File: src/rtl/serial_adder.sv
// serial_adder: bit-serial unsigned adder, LSB first, one bit per clock.
// A single full-add cell feeds a sum shift register; the carry is held in a
// flip-flop between bits. start/busy/done handshake, result valid with done.
// Optional macro SERIAL_ADDER_CIN_EN adds a cin port loaded into the carry
// flip-flop on the accepted start edge (for chaining multi-word adds).
module serial_adder #(
  parameter int unsigned WIDTH = 8
) (
  input  logic             clk,
  input  logic             rst_n,
  input  logic             start,
  input  logic [WIDTH-1:0] inp1,
  input  logic [WIDTH-1:0] inp2,
`ifdef SERIAL_ADDER_CIN_EN
  input  logic             cin,
`endif
  output logic [WIDTH-1:0] out,
  output logic             carry,
  output logic             busy,
  output logic             done
);

  localparam int unsigned CW = (WIDTH > 1) ? $clog2(WIDTH) : 1;

  typedef enum logic [1:0] {
    IDLE = 2'd0,
    RUN  = 2'd1,
    DONE = 2'd2
  } state_t;

  state_t           state_q, state_d;
  logic [WIDTH-1:0] a_q, a_d;
  logic [WIDTH-1:0] b_q, b_d;
  logic [WIDTH-1:0] s_q, s_d;
  logic             c_q, c_d;
  logic [CW-1:0]    cnt_q, cnt_d;
  logic [WIDTH-1:0] out_d;
  logic             carry_d;
  logic             busy_d;
  logic             done_d;
  logic             sum_bit;
  logic             carry_bit;
  logic             cin_val;

`ifdef SERIAL_ADDER_CIN_EN
  assign cin_val = cin;
`else
  assign cin_val = 1'b0;
`endif

  // Single-bit full-add cell on the current LSBs and the carry flip-flop.
  always_comb begin
    sum_bit   = a_q[0] ^ b_q[0] ^ c_q;
    carry_bit = (a_q[0] & b_q[0]) | (c_q & (a_q[0] ^ b_q[0]));
  end

  // Next-state and next-register values for the handshake FSM and datapath.
  always_comb begin
    state_d = state_q;
    a_d     = a_q;
    b_d     = b_q;
    s_d     = s_q;
    c_d     = c_q;
    cnt_d   = cnt_q;
    out_d   = out;
    carry_d = carry;

    case (state_q)
      IDLE, DONE: begin
        state_d = IDLE;
        if (start) begin
          a_d     = inp1;
          b_d     = inp2;
          c_d     = cin_val;
          cnt_d   = '0;
          state_d = RUN;
        end
      end
      RUN: begin
        a_d   = a_q >> 1;
        b_d   = b_q >> 1;
        s_d   = {sum_bit, s_q[WIDTH-1:1]};
        c_d   = carry_bit;
        cnt_d = cnt_q + CW'(1);
        if (cnt_q == CW'(WIDTH - 1)) begin
          out_d   = {sum_bit, s_q[WIDTH-1:1]};
          carry_d = carry_bit;
          cnt_d   = '0;
          state_d = DONE;
        end
      end
      default: state_d = IDLE;
    endcase

    busy_d = (state_d == RUN);
    done_d = (state_d == DONE);
  end

  // State and datapath registers with synchronous active-low reset.
  always_ff @(posedge clk) begin
    if (!rst_n) begin
      state_q <= IDLE;
      a_q     <= '0;
      b_q     <= '0;
      s_q     <= '0;
      c_q     <= 1'b0;
      cnt_q   <= '0;
      out     <= '0;
      carry   <= 1'b0;
      busy    <= 1'b0;
      done    <= 1'b0;
    end else begin
      state_q <= state_d;
      a_q     <= a_d;
      b_q     <= b_d;
      s_q     <= s_d;
      c_q     <= c_d;
      cnt_q   <= cnt_d;
      out     <= out_d;
      carry   <= carry_d;
      busy    <= busy_d;
      done    <= done_d;
    end
  end

endmodule

File: config.mk
export PLATFORM = ihp-sg13g2
export DESIGN_NAME = serial_adder
export DESIGN_NICKNAME = d
export VERILOG_FILES = /design/src/rtl/serial_adder.sv
export SDC_FILE = /design/constraint.sdc
export NUM_CORES = 1
export LEC_CHECK = 0
export ABC_AREA = 0
export BUFFER_PORTS_ARGS = -buffer_cell sg13g2_buf_2
export CORE_AREA = 35 35 108 146
export DETAILED_ROUTE_END_ITERATION = 6
export DIE_AREA = 0 0 143 181
export PLACE_DENSITY_LB_ADDON = 0.2
export SLEW_MARGIN = 25
export SYNTH_ARGS = -nofsm -noshare
export SYNTH_HDL_FRONTEND = slang
export SYNTH_SLANG_ARGS = --single-unit
File: constraint.sdc
create_clock -name clk -period 1.3 [get_ports clk]
set_clock_uncertainty 0.15 [all_clocks]
set_input_delay 0.13 -clock clk [delete_from_list [all_inputs] [get_ports clk]]
set_output_delay 0.13 -clock clk [all_outputs]
set_load 0.005 [all_outputs]
-- Word-level counts from Yosys, hierarchy flattened
Index checks and enable logic that the tools add are counted.
- add/sub/neg operators: 1
- reductions and logical operators: 5
- bitwise logic cells: 5
- equal/unequal tests: 6
- muxes and demuxes: 12
- operators by type and width (kind ; count):
    8-bit case mux with 2 select lines ; 2
    8-bit 2-to-1 mux ; 2
    3-bit 2-to-1 mux ; 2
    3-bit case mux with 2 select lines ; 1
    2-bit by 1-bit equality test with 1-bit output, second input constant ; 2
    2-bit equality test, second input constant ; 2
    2-bit case mux with 2 select lines ; 1
    2-bit AND reduction ; 2
    3-bit by 1-bit adder with 3-bit output, second input constant ; 1
    3-bit equality test, second input constant ; 1
    1-bit AND ; 2
    2-bit zero test ; 1
    1-bit 2-to-1 mux ; 2
    2-bit 2-to-1 mux ; 1
    2-bit != test, second input constant ; 1
    1-bit case mux with 2 select lines ; 1
    2-bit nonzero test ; 1
    2-bit OR reduction ; 1
    1-bit bitwise XOR ; 2
    1-bit OR ; 1
- word-level logic and storage cells: 39
- input port bits: 19
- register bits: 41

-- Logic depth before layout (Yosys ltp)
Gate-level depths: netlist (run 1).
- word-level depth: 4
- gate-level depth with buffers: 6

-- Worst setup path before layout (run 1)
No wires, ideal clock.
- path type: reg2reg
- start: register state_q[0]
- end: register a_q[0]
- slack: 0.362 ns
- arrival time: 0.659 ns
- required time: 1.021 ns
- path buffers: 2
- setup time: 0.129 ns
- cell stages (with the launch flop): 7
- cell sequence: dfrbpq_1 -> nor2b_2 -> buf_8 -> buf_16 -> mux2_1 -> nor2_2 -> nor3_2
- word-level cells in the longest chain between the ends: 4
- elaborated cells on any way between the ends: 8
- classes of those cells: eq/ne: 3; mux: 1; reduce/logical: 4
- ends and longest elaborated chain (what ; RTL line ; RTL):
    start, declared ; 31 ; state_t state_q, state_d;
    start signal, assigned ; 113 ; state_q <= state_d;
    2-bit equality test or 2-bit zero test (tied branches) ; 68 ; case (state_q)
    2-bit OR reduction ; 68 ;
    2-bit != test (no line) or 2-bit nonzero test (tied branches) ; n/a ;
    2-bit AND reduction (no line) ; n/a ;
    end signal, assigned ; 103 ; a_q <= '0;
    end signal, assigned ; 114 ; a_q <= a_d;
    end, declared ; 32 ; logic [WIDTH-1:0] a_q, a_d;
Several ways; a longest one is shown, not always the timed one.
A chain may end at the register's enable or synchronous reset.

-- Worst setup path after layout (run 1)
- start: register state_q[0]
- end: register cnt_q[1]
- word-level cells in the longest chain between the ends: 4
- elaborated cells on any way between the ends: 8
- classes of those cells: eq/ne: 3; mux: 1; reduce/logical: 4
- ends and longest elaborated chain (what ; RTL line ; RTL):
    2-bit equality test or 2-bit zero test (tied branches) ; 68 ;
    2-bit OR reduction ; 68 ;
    2-bit != test (no line) or 2-bit nonzero test (tied branches) ; n/a ;
    2-bit AND reduction (no line) ; n/a ;
    end signal, assigned ; 118 ; cnt_q <= cnt_d;
    end, declared ; 36 ; logic [CW-1:0] cnt_q, cnt_d;
Several ways; a longest one is shown, not always the timed one.

==> results of run 1 <==
## synth_stat cells (all sizes together)
library cell	number	area share, %
a21oi	18	4.8
a22oi	4	1.3
buf	13	5.7
dfrbpq	38	54
inv	1	0.21
mux2	14	7.4
nand2	24	5.1
nand2b	2	0.53
nand3	2	0.53
nand3b	1	0.37
nor2	37	8.8
nor2b	2	0.64
nor3	15	5.5
o21ai	12	3.2
tiehi	1	0.21
xnor2	2	0.85
xor2	1	0.42
## routing by layer
layer / part of all wire [%] / up-vias / global-route usage, %
Metal2: 60 / 574 / 8.77
Metal3: 40 / 9 / 4.97
Metal1: - / 795 / -
Metal4: 0.62 / 0 / 0
Metal5: 0 / - / 0
## worst max-delay path, delay by kind of cell (launching register included)
family / cells / cell delay, ns
compound gates: 1 / 0.09
simple gates: 2 / 0.36
buf+inv: 1 / 0.25
flops: 1 / 0.21
## through the flow
step / hold WS [ns] / util [%] / area, sq um / setup slack (ns) / instances
final: 0.0371 / 53.2 / 4110 / 0.103 / 275
after global routing: 0.0248 / 53.2 / 4110 / 0.0185 / 275
after CTS: 0.0272 / 53.2 / 4110 / 0.0905 / 275
after detailed placement: 0.144 / 50.8 / 3920 / 0.105 / 261
after global placement: 0.140 / 50.8 / 3920 / 0.115 / 261
after floorplan: 0.0825 / - / 3690 / 0.362 / 224
## area by class of cell
cell class                      count  area (sq um)
Fill cell                         459          3610
Sequential cell                    38          1860
Multi-Input combinational cell    134          1350
Timing Repair Buffer               53           479
Tie cell                           38           276
Clock buffer                        9           131
Clock inverter                      2          10.9
Inverter                            1          7.26
## report_power, final
part / total [mW] / internal, mW / switching (mW)
Sequential: 1.67 / 1.65 / 0.0218
Combinational: 0.223 / 0.104 / 0.118
Clock: 0.521 / 0.258 / 0.262
## cells by family after synthesis
family                 share of synthesized area, %
buffers and inverters                          5.90
other                                         0.212
flip-flops                                     54.5
AND/OR/NAND/NOR                                21.5
AO/OA/AOI/OAI                                  9.24
multiplexers                                   7.44
XOR/XNOR                                       1.27
## registers in the layout, indices dropped and copies added, names as in the netlist, 3 cells and up
register and flops:
b_q 8, out 8, cnt_q 3, s_q 7
a_q 8
## path summary, 6_finish.rpt
check	startpoint	slack [ns]	to
max reg2reg	state_q[0]$_SDFF_PN0_	0.10	cnt_q[1]$_SDFFE_PN0P_
min	inp2[5]	0.04	b_q[5]$_SDFFE_PN0P_
max	state_q[0]$_SDFF_PN0_	0.10	cnt_q[1]$_SDFFE_PN0P_
min reg2reg	out[2]$_SDFFE_PN0P_	0.15	out[2]$_SDFFE_PN0P_
==> out/qor.yml, run 1 <==
status:
  status: "finished, final reports clean"
cells_and_area:
  final_nets: 294
  mostFrequentLayoutCells: "dfrbpq_1, tiehi, buf_2"
  final_layout_size_suffix_gt1_share_pct: 22.2
  synthToLayoutAreaGrowth_pct: 20.3
  diodes: 0
power:
  p_leak_nw: 241
  ir_drop_mv: 6.17
  power_density_mw_per_mm2: 586
  power_mw: 2.41
global_route:
  overflow: 0
  grt_usage_pct: 3.35
  antenna_found_initial: 0
  first_global_vias: 1495
  grt_max_degree: 9
  grt_pass1_wl_mm: 9.35
min_path:
  hp-class: "input pin to register"
  whs_path_depth: 4
worst_setup_path:
  worstSetupPathType: "register to register"
  critPathRequiredTime_ns: 1.25
  path_cells: "nor2b_1 > buf_1 > nand3b_1 > a21oi_1"
  arrival_ns: 1.15
  worst-path-max-fanout: 7
  cp-start-kind: "register"
  ff2ff_path_depth: 4
  critPathSlowestCell: "buf_1"
  cpPeakStageDelay_ns: 0.25
  cp-end-kind: "register"
clock_network:
  clock_latency_ns: 0.23
  numCtsBuffers: 9
  path_clk_slew_ns: 0.04
  cts_setup_buffers: 0
  htreeDepth: 3
  clk_path_buf_depth: 2
  cts-root-buf: "buf_4"
  holdBufCountCts: 3
  cts_resized: 0
  cts_sinks: 38
  cts_tree: "built"
floorplanning:
  start_util_pct: 44.2
  rows: 28
  core_area_sq_mm: 0.00772
  pin_count: 30
  fp.dieW_um: 143
  taps: 0
  die_area_sq_mm: 0.0259
  die_y_um: 181
drt:
  ant_nets: 0
  metal4WireLength_um: 37
  via_per_inst: 5.01
  wirelength_metal2_mm: 3.60
  wl_per_cell_um: 21.9
  finalWirelength_mm: 6.01
  route.metal3.wl_mm: 2.38
  dr.pass1.iters: 4
  drcViolationCount: 0
  vias: 1378
  drt_iter0_drc: 89
sta:
  finalSetupViolations: 0
  tightest_slew_ns: 0.226
  rsz0062_at_grt: "false"
  fanout_violations: 0
  period_share_pct: 92.0
  hold_viol_final: 0
  relSlewSlack_pct: 91.0
  final_max_slew_viol_count: 0
  timing.setup.tns_ns: 0
  fmax_ghz: 0.836
  period_needed_ns: 1.20
synthesis:
  syn-cell-area_sq_mm: 0.00342
  yosysSeqAreaShare_pct: 54.5
  synth_cell_type_count: 24
  yosys_warnings: 1
  avgSynthCellArea_sq_um: 18.3
  synthCells: 187
  ys_ff_latch: 38
run:
  max_cap_violations: 0
placed_design:
  io_buffers: 29
  dpl.hpwl_mm: 4.88
  place.gp.congestion: 0.490
No activity file was read; power rests on OpenSTA's default activity.
==> inputs of run 2 (changes only) <==
--- a/config.mk
+++ b/config.mk
@@ -7,9 +7,10 @@
 export LEC_CHECK = 0
 export ABC_AREA = 0
 export BUFFER_PORTS_ARGS = -buffer_cell sg13g2_buf_2
-export CORE_AREA = 35 35 108 146
+export CORE_AREA = 35 35 132 183
 export DETAILED_ROUTE_END_ITERATION = 6
-export DIE_AREA = 0 0 143 181
+export DIE_AREA = 0 0 167 218
+export GPL_ROUTABILITY_DRIVEN = 0
 export PLACE_DENSITY_LB_ADDON = 0.2
 export SLEW_MARGIN = 25
 export SYNTH_ARGS = -nofsm -noshare
==> run 2 against run 1 <==
Net effect: via count increased by 6.4%; register-to-register slack improved by 0.05 ns; power increased by 13%; largest cell class unchanged; largest power group unchanged; highest routed layer unchanged.
==> out/qor.yml, run 2 (synthesized netlist as in run 1, its figures left out) <==
status:
  status: "finished, final reports clean"
floorplanning:
  fp.dieW_um: 167
  taps: 0
  die_y_um: 218
  core_area_sq_mm: 0.0139
  rows: 38
  start_util_pct: 24.5
  pin_count: 30
  die_area_sq_mm: 0.0364
drt:
  route.metal3.wl_mm: 2.90
  drt_iter0_drc: 60
  dr.pass1.iters: 4
  wirelength_metal2_mm: 3.70
  finalWirelength_mm: 6.65
  metal4WireLength_um: 52
  drcViolationCount: 0
  vias: 1466
  highest_layer: "Metal4"
  via_per_inst: 5.27
  wl_per_cell_um: 23.9
  ant_nets: 0
sta:
  hold_viol_final: 0
  fin_ws_ns: 0.155
  final_max_slew_viol_count: 0
  fanout_violations: 0
  timing.setup.tns_ns: 0
  period_needed_ns: 1.14
  relSlewSlack_pct: 91.0
  fmax_ghz: 0.874
  period_share_pct: 88.1
  finalSetupViolations: 0
  tightest_slew_ns: 0.227
  rsz0062_at_grt: "false"
  hold_ws_ns: 0.0918
clock_network:
  clk_path_buf_depth: 2
  cts_sinks: 38
  cts_tree: "built"
  htreeDepth: 3
  path_clk_slew_ns: 0.03
  cts_setup_buffers: 0
  clock_latency_ns: 0.17
  cts-root-buf: "buf_8"
  numCtsBuffers: 9
global_route:
  grt_usage_pct: 2.63
  antenna_found_initial: 0
  overflow: 0
  first_global_vias: 1469
  grt_pass1_wl_mm: 10.2
  grt_max_degree: 9
cells_and_area:
  fin_area_sq_mm: 0.00422
  diodes: 0
  final_nets: 297
  reg_top3: "a_q (8), b_q (8), out (8)"
  fill_cells: 950
  mostFrequentLayoutCells: "dfrbpq_1, tiehi, buf_2"
  synthToLayoutAreaGrowth_pct: 23.6
  final_layout_size_suffix_gt1_share_pct: 23.4
placed_design:
  place_ws_ns: 0.0952
  dpl.hpwl_mm: 5.30
  io_buffers: 29
  placed_cell_area_sq_mm: 0.00395
min_path:
  whs_path_depth: 4
  hp-class: "input pin to register"
worst_setup_path:
  worst-path-max-fanout: 5
  critPathRequiredTime_ns: 1.19
  cp-start-kind: "register"
  ff2ff_path_depth: 5
  worstSetupPathType: "register to register"
  arrival_ns: 1.04
  cp-end-kind: "register"
power:
  swShare_pct: 16.7
  power_frac_seq_pct: 61.3
  p_leak_nw: 621
  p_int_mw: 2.27
  comb_power_share_pct: 8.4
  power.switching_uw: 457
  power_density_mw_per_mm2: 646
  pwr-share-clk_pct: 30.3
  ir_drop_mv: 5.20
run:
  max_cap_violations: 0
[run 2: cell count changes in the layout (fill, tap and decap cells not counted), sizes merged]
cell / previous run / this run
buf: 59 / 62
[run 2: routing by layer]
layer	vias up	track usage (%)
Metal5	-	0
Metal4	0	0
Metal3	9	4.20
Metal2	652	6.53
Metal1	805	-
[run 2: worst paths after layout]
check / from / end / slack [ns]
hold / removal: inp2[0] / b_q[0]$_SDFFE_PN0P_ / 0.09
setup reg to reg: state_q[0]$_SDFF_PN0_ / a_q[4]$_SDFFE_PN0P_ / 0.16
setup / recovery: state_q[0]$_SDFF_PN0_ / a_q[4]$_SDFFE_PN0P_ / 0.16
hold reg to reg: s_q[1]$_SDFFE_PN0P_ / out[0]$_SDFFE_PN0P_ / 0.14
[run 2: through the flow]
step | instances | util (%) | total power, mW
finish | 278 | 30.3 | 2.73
global route | 278 | 30.3 | 2.83
CTS | 278 | 30.3 | 2.76
detailed placement | 264 | 28.3 | 1.91
global placement | 264 | 28.3 | 1.91
floorplan | 224 | - | 1.86
[run 2: area by class of cell]
cell class / count / area (sq um) / area share, %
sequential: 38 / 1860 / 44.1
clock inverter: 2 / 10.9 / 0.258
multi-input combinational: 134 / 1350 / 32.0
clock buffer: 9 / 212 / 5.03
tie: 38 / 276 / 6.53
inverter: 1 / 7.26 / 0.172
timing repair buffer: 56 / 506 / 12.0
[run 2: power by group through the flow]
stage	Combinational (mW)	Sequential (mW)	Clock [mW]
final	0.230	1.67	0.827
after CTS	0.231	1.67	0.862
after detailed placement	0.224	1.69	0
after global placement	0.224	1.69	0
after global routing	0.255	1.68	0.900
after floorplan	0.182	1.68	0
[run 2: timing repair]
action | 4_1_cts | 5_1_grt
hold buffers | 3 | 0
hold endpoints to repair | 3 | 0
resized for setup | 0 | 1
setup endpoints to repair | 0 | 1
[run 2: critical path, stage by stage, from the launching register on]
cell	delay (ns)
dfrbpq_1	0.23
nor2b_2	0.18
buf_1	0.15
buf_1	0.17
nor2_2	0.07
nor3_2	0.07
==> inputs of run 3 (changes only) <==
--- a/config.mk
+++ b/config.mk
@@ -11,7 +11,6 @@
 export DETAILED_ROUTE_END_ITERATION = 6
 export DIE_AREA = 0 0 167 218
 export GPL_ROUTABILITY_DRIVEN = 0
-export PLACE_DENSITY_LB_ADDON = 0.2
 export SLEW_MARGIN = 25
 export SYNTH_ARGS = -nofsm -noshare
 export SYNTH_HDL_FRONTEND = slang
==> run 3 against run 2 <==
Net effect: first-iteration DRC count down 63%; fmax up 1.7%; critical path depth down 1; largest cell class unchanged; highest routed layer unchanged.
==> out/qor.yml, run 3 (synthesized netlist as in run 1, its figures left out) <==
clock_network:
  cts_sinks: 38
  clock_latency_ns: 0.17
  cts_tree: "built"
  holdBufCountCts: 1
  htreeDepth: 3
  numCtsBuffers: 9
  cts-root-buf: "buf_8"
  cts_resized: 0
  cts_setup_buffers: 0
  clk_path_buf_depth: 2
  path_clk_slew_ns: 0.03
worst_setup_path:
  cp-end-kind: "register"
  critPathSlowestCell: "buf_1"
  cp-start-kind: "register"
  critPathRequiredTime_ns: 1.18
  path_depth: 4
  cp_top_family: "simple AND/OR/NAND/NOR gates"
  ff2ff_path_depth: 4
  path_cells: "nor2b_1 > buf_1 > nor2_1 > nor3_1"
  worstSetupPathType: "register to register"
  worst-path-max-fanout: 8
  arrival_ns: 1.01
  crit_buf_inv: 1
  cpPeakStageDelay_ns: 0.24
cells_and_area:
  final_layout_size_suffix_gt1_share_pct: 21.2
  diodes: 0
  regArea_sq_mm: 0.00186
  mostFrequentLayoutCells: "dfrbpq_1, tiehi, buf_2"
  fill_cells: 940
  synthToLayoutAreaGrowth_pct: 21.6
  final_nets: 292
  utilization_pct: 29.8
  reg_top3: "a_q (8), b_q (8), out (8)"
  multi_input_comb_area_sq_mm: 0.00135
sta:
  period_needed_ns: 1.13
  rsz0062_at_grt: "false"
  finalSetupViolations: 0
  hold_viol_final: 0
  final_max_slew_viol_count: 0
  period_share_pct: 86.6
  relSlewSlack_pct: 92.1
  fanout_violations: 0
  fmax_ghz: 0.888
  tightest_slew_ns: 0.198
  timing.setup.tns_ns: 0
power:
  comb_power_share_pct: 8.1
  pwr-share-clk_pct: 30.1
  power_frac_seq_pct: 61.8
  p_leak_nw: 627
  power_density_mw_per_mm2: 651
  swShare_pct: 16.3
  ir_drop_mv: 6.34
  p_int_mw: 2.26
  power.switching_uw: 441
placed_design:
  dpl.hpwl_mm: 5.04
  io_buffers: 29
drt:
  finalWirelength_mm: 6.30
  route.metal3.wl_mm: 2.78
  wl_per_cell_um: 23.1
  drcViolationCount: 0
  metal4WireLength_um: 14
  drt_iter0_drc: 22
  wirelength_metal2_mm: 3.51
  vias: 1371
  via_per_inst: 5.02
  ant_nets: 0
  dr.pass1.iters: 4
global_route:
  first_global_vias: 1482
  grt_pass1_wl_mm: 9.94
  antenna_found_initial: 0
  overflow: 0
  grt_max_degree: 9
  grt_usage_pct: 2.51
floorplanning:
  core_area_sq_mm: 0.0139
  pin_count: 30
  rows: 38
  fp.dieW_um: 167
  start_util_pct: 24.5
  taps: 0
  die_area_sq_mm: 0.0364
  die_y_um: 218
min_path:
  whs_path_depth: 3
  hp-class: "input pin to register"
status:
  status: "finished, final reports clean"
run:
  max_cap_violations: 0
==> run 3: changes by cell type in the layout (fill, tap and decap cells not counted) <==
cell           previous run  this run
buf_1                    16        19
dlygate4sd3_1             3         1
nor2b_1                   0         1
nor2b_2                   2         1
buf_2                    36        30
==> run 3: layout make-up <==
class	count	share of cell area, %
sequential	38	44.8
multi-input combinational	134	32.4
timing repair buffer	51	10.6
tie	38	6.64
clock buffer	9	5.11
clock inverter	2	0.262
inverter	1	0.175
==> run 3: power by group through the flow <==
stage / Clock (mW) / Combinational (mW) / Sequential, mW
detailed placement: 0 / 0.216 / 1.69
global placement: 0 / 0.213 / 1.68
finish: 0.815 / 0.218 / 1.67
CTS: 0.838 / 0.220 / 1.67
floorplan: 0 / 0.182 / 1.68
global route: 0.886 / 0.245 / 1.67
==> run 3: worst min-delay path, cell delays in order <==
cell,delay [ns]
buf_2,0.07
nand2_1,0.04
o21ai_1,0.05
==> run 3: path summary, 6_finish.rpt <==
kind	startpoint	endpoint	slack, ns
max	state_q[0]$_SDFF_PN0_	b_q[3]$_SDFFE_PN0P_	0.17
min	rst_n	s_q[7]$_SDFFE_PN0P_	0.007
max reg2reg	state_q[0]$_SDFF_PN0_	b_q[3]$_SDFFE_PN0P_	0.17
min reg2reg	s_q[1]$_SDFFE_PN0P_	out[0]$_SDFFE_PN0P_	0.15
==> run 3: metrics by stage <==
step	setup slack, ns	total power, mW	std cells	hold WS, ns	area, sq um
after floorplan	0.362	1.86	224	0.0825	3690
after global placement	0.184	1.90	261	0.132	3920
after detailed placement	0.171	1.90	261	0.140	3920
after CTS	0.162	2.73	273	0.000276	4150
after global routing	0.0606	2.81	273	0.00351	4150
final	0.174	2.71	273	0.00666	4150
==> run 3: metal layers <==
metal   GRT usage (%)  part of all wire [%]  vias to the layer above
Metal1              -                     -                      792
Metal2           6.17                    56                      573
Metal3           4.06                    44                        6
Metal4              0                  0.22                        0
Metal5              0                     0                        -
